`src/rtl/hazard_ctrl_pkg.sv`:
```
// rtl/hazard_ctrl_pkg.sv - shared CPU constants: hazard FSM states and stall cause codes
package hazard_ctrl_pkg;

  typedef enum logic [2:0] {
    INIT   = 3'd0,
    RUN    = 3'd1,
    LSTALL = 3'd2,
    SSTALL = 3'd3,
    MWAIT  = 3'd4
  } hazState_t;

  localparam logic [1:0] CAUSE_NONE    = 2'd0;
  localparam logic [1:0] CAUSE_LOADUSE = 2'd1;
  localparam logic [1:0] CAUSE_STRUCT  = 2'd2;
  localparam logic [1:0] CAUSE_MEMWAIT = 2'd3;

  function automatic logic [1:0] causeOf(input hazState_t st);
    case (st)
      LSTALL:  causeOf = CAUSE_LOADUSE;
      SSTALL:  causeOf = CAUSE_STRUCT;
      MWAIT:   causeOf = CAUSE_MEMWAIT;
      default: causeOf = CAUSE_NONE;
    endcase
  endfunction

endpackage

```
`src/rtl/hazard_detect.sv`:
```
// rtl/hazard_detect.sv - combinational load-use comparator between ID sources and EX load destination
module hazard_detect (
  input  logic [2:0] idRx,
  input  logic [2:0] idRy,
  input  logic       idUseRx,
  input  logic       idUseRy,
  input  logic [1:0] exMemRead,
  input  logic       exRegWrite,
  input  logic [2:0] exDstReg,
  output logic       loadUse
);

  logic isLoad;
  logic rxHit;
  logic ryHit;

  // Register 0 is an ordinary register here, so no zero-register exclusion.
  assign isLoad  = (exMemRead != 2'd0) && exRegWrite;
  assign rxHit   = idUseRx && (idRx == exDstReg);
  assign ryHit   = idUseRy && (idRy == exDstReg);
  assign loadUse = isLoad && (rxHit || ryHit);

endmodule

```
`src/rtl/hazard_ctrl.sv`:
```
// rtl/hazard_ctrl.sv - pipeline hazard controller: freezes, flushes, bubbles and stall counters
module hazard_ctrl
  import hazard_ctrl_pkg::*;
(
  input  logic        CLK,
  input  logic        RST,
  input  logic [2:0]  idRx,
  input  logic [2:0]  idRy,
  input  logic        idUseRx,
  input  logic        idUseRy,
  input  logic [1:0]  exMemRead,
  input  logic        exRegWrite,
  input  logic [2:0]  exDstReg,
  input  logic        redirect,
  input  logic        memConflict,
  input  logic        memBusy,
  output logic        pcFreeze,
  output logic        ifidFreeze,
  output logic        idexFreeze,
  output logic        exmemFreeze,
  output logic        ifidFlush,
  output logic        ctrlZero,
  output logic [1:0]  stallCause,
  output logic [15:0] stallCycles,
  output logic [15:0] flushCount
);

  hazState_t state;
  hazState_t nextState;
  logic      loadUse;
  logic      redirectFlush;

  hazard_detect uDetect (
    .idRx       (idRx),
    .idRy       (idRy),
    .idUseRx    (idUseRx),
    .idUseRy    (idUseRy),
    .exMemRead  (exMemRead),
    .exRegWrite (exRegWrite),
    .exDstReg   (exDstReg),
    .loadUse    (loadUse)
  );

  always_ff @(posedge CLK) begin
    if (RST) begin
      state       <= INIT;
      stallCycles <= 16'd0;
      flushCount  <= 16'd0;
    end else begin
      state <= nextState;
      if (pcFreeze)
        stallCycles <= stallCycles + 16'd1;
      if (redirectFlush)
        flushCount <= flushCount + 16'd1;
    end
  end

  // While RST is high the outputs look like INIT, whatever state was left behind.
  always_comb begin
    pcFreeze      = 1'b0;
    ifidFreeze    = 1'b0;
    idexFreeze    = 1'b0;
    exmemFreeze   = 1'b0;
    ifidFlush     = 1'b0;
    ctrlZero      = 1'b0;
    redirectFlush = 1'b0;
    nextState     = RUN;
    if (RST || state == INIT) begin
      ifidFlush = 1'b1;
      ctrlZero  = 1'b1;
    end else if (memBusy) begin
      pcFreeze    = 1'b1;
      ifidFreeze  = 1'b1;
      idexFreeze  = 1'b1;
      exmemFreeze = 1'b1;
      nextState   = MWAIT;
    end else if (redirect) begin
      ifidFlush     = 1'b1;
      ctrlZero      = 1'b1;
      redirectFlush = 1'b1;
    end else if (loadUse) begin
      pcFreeze   = 1'b1;
      ifidFreeze = 1'b1;
      ctrlZero   = 1'b1;
      nextState  = LSTALL;
    end else if (memConflict) begin
      pcFreeze  = 1'b1;
      ifidFlush = 1'b1;
      nextState = SSTALL;
    end
  end

  assign stallCause = causeOf(state);

endmodule

```
`config.mk`:
```
export PLATFORM = ihp-sg13g2
export DESIGN_NAME = hazard_ctrl
export DESIGN_NICKNAME = d
export VERILOG_FILES = /design/src/rtl/hazard_ctrl_pkg.sv /design/src/rtl/hazard_detect.sv /design/src/rtl/hazard_ctrl.sv
export SDC_FILE = /design/constraint.sdc
export NUM_CORES = 1
export LEC_CHECK = 0
export BUFFER_PORTS_ARGS = -buffer_cell sg13g2_buf_2
export CORE_ASPECT_RATIO = 1.4
export CORE_MARGIN = 35
export CORE_UTILIZATION = 54
export CTS_CLUSTER_DIAMETER = 40
export DETAILED_ROUTE_END_ITERATION = 6
export GPL_TIMING_DRIVEN = 0
export PLACE_DENSITY = 0.81
export SKIP_CTS_REPAIR_TIMING = 1
export SLEW_MARGIN = 20
export SYNTH_ARGS = -nofsm -noshare
export SYNTH_HDL_FRONTEND = slang
export SYNTH_HIERARCHICAL = 1
export SYNTH_SLANG_ARGS = --single-unit
```
`constraint.sdc`:
```
create_clock -name CLK -period 1.4 [get_ports CLK]
set_input_delay 0.21 -clock CLK [delete_from_list [all_inputs] [get_ports CLK]]
set_output_delay 0.21 -clock CLK [all_outputs]
set_load 0.02 [all_outputs]
```
==> results of run 1 <==
-- cell type report --
class                      count  area share (%)
buffer                        13            2.14
clock inverter                 5           0.544
clock buffer                   9            2.61
tie                           35            5.08
timing repair buffer          74            14.1
sequential                    35            34.4
multi-input combinational    174            39.5
inverter                      15            1.63
-- synthesized netlist by cell type, types with 5 or more instances --
master and count:
nor3_1 7, inv_1 15, xnor2_1 10, nor4_1 5, buf_1 10, nor2b_1 15, mux2_1 24, nand2_1 7
dfrbpq_1 35, nand3b_1 5, nand3_1 7, nand4_1 14, o21ai_1 8, nor4_2 6, nor2_1 36, a21oi_1 9
-- layer usage --
layer / vias to the layer above / wire (µm) / global-route usage [%]
Metal1: 1059 / - / -
Metal2: 866 / 5040 / 12.6
Metal3: 46 / 3960 / 8.05
Metal4: 4 / 202 / 0
Metal5: - / 7 / 0
-- power by group through the flow --
stage | clock network [mW] | registers [mW] | logic [mW]
2_1_floorplan | 0 | 1.38 | 0.0791
3_3_place_gp | 0 | 1.38 | 0.132
3_5_place_dp | 0 | 1.38 | 0.146
4_1_cts | 0.494 | 1.36 | 0.147
5_1_grt | 0.534 | 1.36 | 0.184
6_report | 0.482 | 1.37 | 0.170
-- cell usage in the layout, fill, tap and decap left out, types with 7 or more instances in the layout --
master,netlist,layout
buf_2,3,60
nor2_1,36,35
tiehi,1,35
dfrbpq_1,35,33
mux2_1,24,24
buf_1,10,21
inv_1,15,20
nor2b_1,15,15
nand4_1,14,14
buf_4,1,12
xnor2_1,10,10
o21ai_1,8,8
nand2_1,7,7
nand3_1,7,7
nor3_1,7,7
-- how the worst max path moves through the flow --
stage / from / to / slack [ps] / cells past startpoint
floorplan: exDstReg[2] / stallCycles[14] / 60 / 8
global placement: exDstReg[2] / stallCycles[15] / -250 / 9
CTS: state[0] / ifidFlush / -210 / 8
finish: exDstReg[2] / pcFreeze / 70 / 9
global route: exDstReg[2] / pcFreeze / -10 / 9
detailed placement: exDstReg[2] / stallCycles[15] / -340 / 10
-- worst max-delay path, stage by stage --
cell     delay, ps
buf_2           60
xnor2_1         90
nand4_1        150
a21oi_2        130
or2_1          110
a21oi_2         90
buf_8          100
nor2_1          60
buf_2          110
-- registers in the layout, summed over array words and instances, names as in the netlist --
| signal | cells |
|---|---|
| flushCount | 16 |
| stallCycles | 16 |
| state | 3 |
-- cell families after synthesis --
logic type | synth area share, %
other | 0.187
and+or+nand+nor | 31.5
AOI/OAI and AO/OA | 3.98
muxes | 11.2
DFF | 44.3
xor gates and xnor gates | 3.75
buffers and inverters | 5.06
==> key figures, run 1 <==
Placed design
  • Placed cells: 342
  • Port Buffers: 57
  • Placed Area: 4720 µm²
  • Post-DP HPWL: 7390 µm
  • Routability cong.: 0.573
  • Setup Slack @ Placement: -341 ps

Finish
  • Post-layout util: 74.0%
  • Number of fill cells: 302
  • Register area: 1720 µm²
  • Area growth syn-to-layout: 29.0%
  • Layout Cells excl Fill: 360
  • Cell area after layout: 5000 µm²
  • NumNets Final: 376
  • Fraction of layout cells with a size suffix above 1: 25.0%
  • Area occupied by multi-input gates: 1980 µm²
  • # diodes: 0

Power
  • Sequential Power Share: 67.7%
  • Sw frac: 16.9%
  • P per Cell Area: 404 nW/µm²
  • Logic pwr share: 8.4%
  • Power, Total: 2.02 mW
  • Pleak: 137 nW
  • Peak VDD IR: 3780 µV
  • P_sw: 0.341 mW
  • Clk network pwr share: 23.9%
  • Internal power: 1.68 mW

Clock network
  • CTS Root Buffer Type: buf_4
  • TritonCTS Sinks: 35
  • Clock Latency Late Sink: 230 ps
  • Clk pin slew, worst setup/hold paths: 40 ps
  • Clock H-tree levels: 3
  • Clock buffer depth: 2
  • CTS tree: done
  • CTS buffer count: 9

Timing
  • Hold Slack: 163 ps
  • Fmax: 0.749 GHz
  • Fin Setup TNS: 0 ps
  • Worst Skew: 5.42 ps
  • Fin. Hold Viols: 0
  • Final setup vio count: 0
  • Tmin final: 1330 ps
  • Max Slew Vio Count: 0
  • Setup ws final: 65.6 ps
  • Final Cycle Share: 95.3%
  • Rel. slew slack: 89.7%
  • Worst Max-Slew Pin Slew: 258 ps
  • Max-fanout violation count: 0

Setup path
  • Worst path arrival time: 1120 ps
  • Critical path class: primary input to output port
  • Cells on worst reg2reg path: 5
  • Critical Path Source Type: primary input
  • Worst R2R Setup Slack: 70 ps
  • Crit path max fanout: 8
  • Worst flop-to-flop path endpoint: stallCycles[15]
  • FF-to-FF Start: stallCycles[0]
  • Worst path required time: 1190 ps
  • CP endpoint kind: output port

Worst hold path
  • Min-Delay Path Class: primary input to flip-flop
  • Hold path start: memBusy
  • Hold endpoint: state[1]
  • Hold Crit Depth: 2

Logic synthesis
  • Synth top area cells: dfrbpq_1 (44%), mux2_1 (11%), nor2_1 (6.7%)
  • Seq cells post-synth: 35
  • Syn Area/Cell: 16.2 µm²
  • Cell variety after synth: 28
  • Syn Inst Count: 239
  • Ys Warns: 4
  • Synth Flop Type: dfrbpq_1
  • Top cell type's share of synthesized area: 44.3%
  • Area leader, netlist: dfrbpq_1
  • Seq/Total Area, Yosys: 44.3%
  • Synthesized area: 3870 µm²

Detailed routing
  • DR vias/cell: 5.49
  • First-pass DRT Iterations: 4
  • Post-route DRC: 0
  • Via count: 1,975
  • DRT Wirelength: 9210 µm
  • Initial DRC count: 106
  • Routed wire per std cell: 25.6 µm
  • ANT nets after route: 0

Global route
  • Overall Global Routing Usage: 5.06%
  • Gr ovfl total: 0
  • Vias in the first global route: 1,870
  • Global-route wire length before repair: 13,200 µm
  • Largest net degree at the start of global routing: 9
  • Initial antenna violation count: 0

Flow run
  • Maxcap violations: 0

Die
  • Die Ht: 170 µm
  • Die width: 142 µm
  • Tap Count: 0
  • Core Area: 6760 µm²
  • Ports: 59
  • Row cnt: 25
  • Initial core utilization: 57.3%
  • Die Area: 24,100 µm²

Outcome
  • Status: completed
Power figures use the tool's default switching activity.
==> run 2: changes to the inputs <==
PLACE_DENSITY = 0.9   (was 0.81)
==> run 2 against run 1 <==
Clock power increased by 0.8%. Via count increased by 2.4%. Final area increased by 2.1%. Sequential power about the same. Worst setup slack got worse by 55 ps.
==> key figures, run 2 (synthesis results as in run 1) <==
Outcome
  • Status: completed

Timing
  • Fmax: 0.720 GHz (-3.9%)
  • Rel. slew slack: 89.9% (+0.19 points)
  • Worst Max-Slew Pin Slew: 254 ps (-4.71 ps)
  • Max-fanout violation count: 0 (unchanged)
  • Max Slew Vio Count: 0 (unchanged)
  • Final Cycle Share: 99.2% (+3.9 points)
  • Hold Slack: 164 ps (+0.890 ps)
  • Final setup vio count: 0 (unchanged)
  • Tmin final: 1390 ps (+54.8 ps)
  • RSZ-0062 raised after global routing: true
  • Worst Skew: 5.58 ps (+0.165 ps)
  • Fin. Hold Viols: 0 (unchanged)

Global route
  • Vias in the first global route: 1,915 (+2.4%)
  • Overall Global Routing Usage: 5.15% (+0.091 points)
  • Global-route wire length before repair: 13,500 µm (+2.3%)
  • Largest net degree at the start of global routing: 9 (unchanged)
  • Gr ovfl total: 0 (unchanged)
  • Initial antenna violation count: 0 (unchanged)

Setup path
  • Crit-path cells: buf_8 > xnor2_1 > nand4_1 > a21oi_2 > or2_1 > a21oi_2 > buf_2 > buf_8 > buf_8 > nor4_1 > mux2_1
  • Slowest Stage Delay on Critical Path: 200 ps (+50 ps)
  • Critical Path Source Type: primary input
  • Critical path class: primary input to flip-flop
  • Buf/Inv on CP: 4 (+1)
  • Worst path required time: 1510 ps (+320 ps)
  • CP endpoint kind: flip-flop
  • Worst path arrival time: 1500 ps (+380 ps)
  • CP delay by family, top: simple AND/OR/NAND/NOR gates
  • Critical path's most frequent cell: buf_8
  • Crit path max fanout: 5 (-3)
  • Crit-path slowest cell: nor4_1

Clock network
  • CTS tree: done
  • Clock Latency Late Sink: 220 ps (about the same)
  • Clock H-tree levels: 3 (unchanged)
  • CTS Root Buffer Type: buf_4
  • Clk pin slew, worst setup/hold paths: 40 ps (about the same)
  • Clock buffer depth: 2 (unchanged)
  • TritonCTS Sinks: 35 (unchanged)
  • CTS buffer count: 9 (unchanged)

Placed design
  • Port Buffers: 57 (unchanged)
  • Post-DP HPWL: 7420 µm (+0.48%)
  • Placed Area: 4720 µm² (unchanged)
  • Routability cong.: 0.563 (-1.8%)

Detailed routing
  • DR vias/cell: 5.59 (+1.8%)
  • Post-route DRC: 0 (unchanged)
  • Initial DRC count: 128 (+21%)
  • DRT Wirelength: 9570 µm (+3.8%)
  • Via count: 2,022 (+2.4%)
  • First-pass DRT Iterations: 4 (unchanged)
  • ANT nets after route: 0 (unchanged)
  • Routed wire per std cell: 26.4 µm (+3.3%)

Finish
  • Fraction of layout cells with a size suffix above 1: 25.4% (+0.41 points)
  • Number of fill cells: 314 (+4.0%)
  • Commonest non-fill, non-tap cell in the layout: buf_2
  • NumNets Final: 378 (+0.53%)
  • Area growth syn-to-layout: 31.7%
  • Cell area after layout: 5100 µm² (+2.1%)
  • Register area: 1720 µm² (+0.11%)
  • # diodes: 0 (unchanged)
  • Area occupied by multi-input gates: 1980 µm² (+0.18%)
  • Commonest non-fill, non-tap cells in the layout: buf_2 (57), tiehi (35), nor2_1 (34)
  • Regs by FF count: flushCount: 16 flops, stallCycles: 16 flops, state: 3 flops

Flow run
  • Maxcap violations: 0 (unchanged)

Die
  • Ports: 59 (unchanged)
  • Initial core utilization: 57.3% (unchanged)
  • Tap Count: 0 (unchanged)
  • Row cnt: 25 (unchanged)
  • Die Area: 24,100 µm² (unchanged)
  • Die width: 142 µm (unchanged)
  • Core Area: 6760 µm² (unchanged)
  • Die Ht: 170 µm (unchanged)

Power
  • Power, Total: 2.04 mW (+1.1%)
  • Peak VDD IR: 5620 µV (+49%)
  • Pleak: 134 nW (-2.7%)
  • P per Cell Area: 400 nW/µm² (-0.90%)

Worst hold path
  • Min-Delay Path Class: primary input to flip-flop
==> run 2: final timing paths <==
check	to	slack, ps	startpoint	cells after the start
hold reg to reg	flushCount[7]	340	flushCount[7]	2
setup / recovery	stallCycles[14]	10	exDstReg[2]	11
hold / removal	state[1]	160	redirect	2
setup reg to reg	flushCount[8]	120	flushCount[3]	6
==> run 2: layer usage <==
layer   routed length (µm)  up-vias  track usage (%)
Metal1                   -     1063                -
Metal2                4960      866             13.0
Metal3                3940       91             8.07
Metal4                 647        2                0
Metal5                  18        -                0
==> run 2: power breakdown <==
| group | internal, mW | switching (mW) | total [mW] |
|---|---|---|---|
| combinational | 0.0839 | 0.105 | 0.189 |
| sequential | 1.36 | 0.00511 | 1.37 |
| clock | 0.246 | 0.240 | 0.486 |
| total | 1.69 | 0.350 | 2.04 |
==> run 2: worst reg2reg max path, delay by kind of cell (launching register included) <==
family,cells,stage delay (ps)
buffers and inverters,3,420
AND/OR/NAND/NOR,2,370
multiplexers,1,190
flip-flops,1,180
==> run 2: final cells by class <==
type,count,area share [%]
clock inverter,5,0.533
tie,35,4.98
inverter,15,1.60
sequential,35,33.7
buffer,14,2.28
clock buffer,9,2.56
multi-input combinational,174,38.8
timing repair buffer,75,15.5
==> run 2: through the flow <==
| stage | setup TNS, ps | utilization, % | worst slack (ps) | cells |
|---|---|---|---|---|
| floorplan | 0 | - | 58.1 | 273 |
| global placement | -1260 | 68.6 | -176 | 330 |
| detailed placement | -2130 | 69.9 | -285 | 342 |
| CTS | -919 | 72.2 | -213 | 356 |
| global route | -217 | 75.5 | -63.8 | 362 |
| finish | 0 | 75.5 | 10.7 | 362 |
==> run 3: changes to the inputs <==
clock period = 1.5 ns   (was 1.4 ns; I/O delays follow)
==> run 3 against run 2 <==
Flip-flop and latch count unchanged. Power decreased by 7.8%. Sequential share of layout area increased by 0.94 points. Die area unchanged. Cell count down 0.83%. First-iteration DRC count shrank 21%. Register-to-register slack improved by 90 ps. Critical path depth is 1 lower. Sequential power down 7%. Clock power shrank 6.2%. Critical path type is now primary input to output port. Largest cell class unchanged. Largest power group unchanged.
==> key figures, run 3 (synthesis results as in run 1) <==
Clock network
  • Clock Latency Late Sink: 220 ps (about the same)
  • TritonCTS Sinks: 35 (unchanged)
  • CTS buffer count: 9 (unchanged)
  • Clk pin slew, worst setup/hold paths: 40 ps (about the same)
  • CTS tree: done
  • CTS Root Buffer Type: buf_4
  • Clock H-tree levels: 3 (unchanged)
  • Clock buffer depth: 2 (unchanged)

Timing
  • Hold Slack: 176 ps (+11.8 ps)
  • Tmin final: 1430 ps
  • Rel. slew slack: 90.2% (+0.27 points)
  • Fmax: 0.701 GHz
  • Worst Skew: 5.94 ps (+0.353 ps)
  • Setup ws final: 73.7 ps (+62.9 ps)
  • Max Slew Vio Count: 0 (unchanged)
  • Final setup vio count: 0 (unchanged)
  • Worst Max-Slew Pin Slew: 247 ps (-6.84 ps)
  • Max-fanout violation count: 0 (unchanged)
  • Fin. Hold Viols: 0 (unchanged)
  • RSZ-0062 raised after global routing: true
  • Final Cycle Share: 95.1%

Finish
  • Regs by FF count: flushCount: 16 flops, stallCycles: 16 flops, state: 3 flops
  • Number of fill cells: 327 (+4.1%)
  • # diodes: 0 (unchanged)
  • Commonest non-fill, non-tap cells in the layout: buf_2 (61), nor2_1 (36), dfrbpq_1 (35), tiehi (35), mux2_1 (24)
  • Commonest non-fill, non-tap cell in the layout: buf_2
  • NumNets Final: 375 (-0.79%)
  • Fraction of layout cells with a size suffix above 1: 23.7% (-1.7 points)
  • Cell area after layout: 4950 µm² (-3.0%)
  • Area growth syn-to-layout: 27.7%

Power
  • Pleak: 137 nW (+2.8%)
  • Peak VDD IR: 5470 µV (-2.7%)
  • Logic pwr share: 8.1% (-1.2 points)
  • Clk network pwr share: 24.2% (+0.4 points)
  • P per Cell Area: 380 nW/µm² (-4.9%)
  • P_sw: 0.324 mW (-7.6%)
  • Internal power: 1.56 mW (-7.8%)
  • Sequential Power Share: 67.7% (+0.8 points)
  • Sw frac: 17.2% (+0.034 points)
  • Power, Total: 1.88 mW (-7.8%)

Die
  • Die Ht: 170 µm (unchanged)
  • Ports: 59 (unchanged)
  • Die Area: 24,100 µm² (unchanged)
  • Die width: 142 µm (unchanged)
  • Core Area: 6760 µm² (unchanged)
  • Row cnt: 25 (unchanged)
  • Tap Count: 0 (unchanged)
  • Initial core utilization: 57.3% (unchanged)

Setup path
  • Cells on worst reg2reg path: 6 (unchanged)
  • Crit path max fanout: 8 (+3)
  • Critical Path Source Type: primary input
  • Worst Setup EP: pcFreeze
  • Worst path arrival time: 1200 ps (-300 ps)
  • CP endpoint kind: output port
  • Critical path class: primary input to output port
  • Crit path from: exDstReg[1]
  • Worst R2R Setup Slack: 210 ps (+90 ps)
  • Worst flop-to-flop path endpoint: flushCount[8]
  • Worst path required time: 1270 ps (-240 ps)
  • FF-to-FF Start: flushCount[3]

Global route
  • Largest net degree at the start of global routing: 9 (unchanged)
  • Initial antenna violation count: 0 (unchanged)
  • Gr ovfl total: 0 (unchanged)
  • Vias in the first global route: 1,915 (unchanged)
  • Global-route wire length before repair: 13,500 µm (unchanged)
  • Overall Global Routing Usage: 5.15% (unchanged)

Detailed routing
  • Via count: 1,960 (-3.1%)
  • Routed wire per std cell: 25.6 µm (-3.1%)
  • First-pass DRT Iterations: 4 (unchanged)
  • Initial DRC count: 101 (-21%)
  • Post-route DRC: 0 (unchanged)
  • DR vias/cell: 5.46 (-2.3%)
  • ANT nets after route: 0 (unchanged)
  • DRT Wirelength: 9190 µm (-4.0%)

Worst hold path
  • Hold Crit Depth: 2 (unchanged)
  • Min-Delay Path Class: primary input to flip-flop

Placed design
  • Post-DP HPWL: 7420 µm (unchanged)
  • Routability cong.: 0.563 (unchanged)
  • Placed Area: 4720 µm² (unchanged)
  • Setup Slack @ Placement: -200 ps (+85.0 ps)
  • Port Buffers: 57 (unchanged)

Flow run
  • Maxcap violations: 0 (unchanged)

Outcome
  • Status: completed
## run 3: cell types whose count changed in the layout (fill, tap and decap cells not counted)
cell	change
buf_8	-6
buf_2	+4
dfrbpq_1	+3
dfrbpq_2	-3
buf_1	-2
buf_4	+2
nor2_1	+2
nor2_2	-2
a21oi_1	+1
a21oi_2	-1
buf_16	-1
## run 3: power by group through the flow
stage               combinational, mW  sequential, mW  clock, mW
floorplan                      0.0738            1.29          0
global placement                0.124            1.29          0
detailed placement              0.138            1.29          0
CTS                             0.139            1.27      0.467
global route                    0.168            1.27      0.502
finish                          0.153            1.27      0.456
## run 3: cell type report
class	instances	area, µm²	area share (%)
Multi-Input combinational cell	174	1970	39.8
Sequential cell	35	1710	34.7
Timing Repair Buffer	72	657	13.3
Tie cell	35	254	5.13
Clock buffer	9	131	2.64
Buffer	14	116	2.35
Inverter	15	81.6	1.65
Clock inverter	5	27.2	0.550
## run 3: worst min-delay path by stage
stage,to,startpoint
floorplan,state[1],redirect
global placement,flushCount[0],flushCount[0]
detailed placement,flushCount[7],flushCount[7]
CTS,state[1],memBusy
global route,state[1],redirect
finish,state[1],redirect
## run 3: critical path, cell delays in order
cell	delay [ps]
buf_2	70
xnor2_1	90
nand4_1	150
a21oi_2	130
or2_1	110
a21oi_2	80
buf_2	90
buf_4	90
nor2_1	60
buf_2	110
## run 3: metrics by stage
| stage | utilization, % | std cells | setup TNS (ps) |
|---|---|---|---|
| 2_1_floorplan | - | 273 | 0 |
| 3_3_place_gp | 68.6 | 330 | -328 |
| 3_5_place_dp | 69.9 | 342 | -1080 |
| 4_1_cts | 72.2 | 356 | -367 |
| 5_1_grt | 73.2 | 359 | -21.2 |
| 6_report | 73.2 | 359 | 0 |
## run 3: metal layers
layer,routed length (µm),up-vias,global-route usage (%)
Metal2,4880,824,13.0
Metal1,-,1055,-
Metal5,15,-,0
Metal3,3890,79,8.07
Metal4,408,2,0
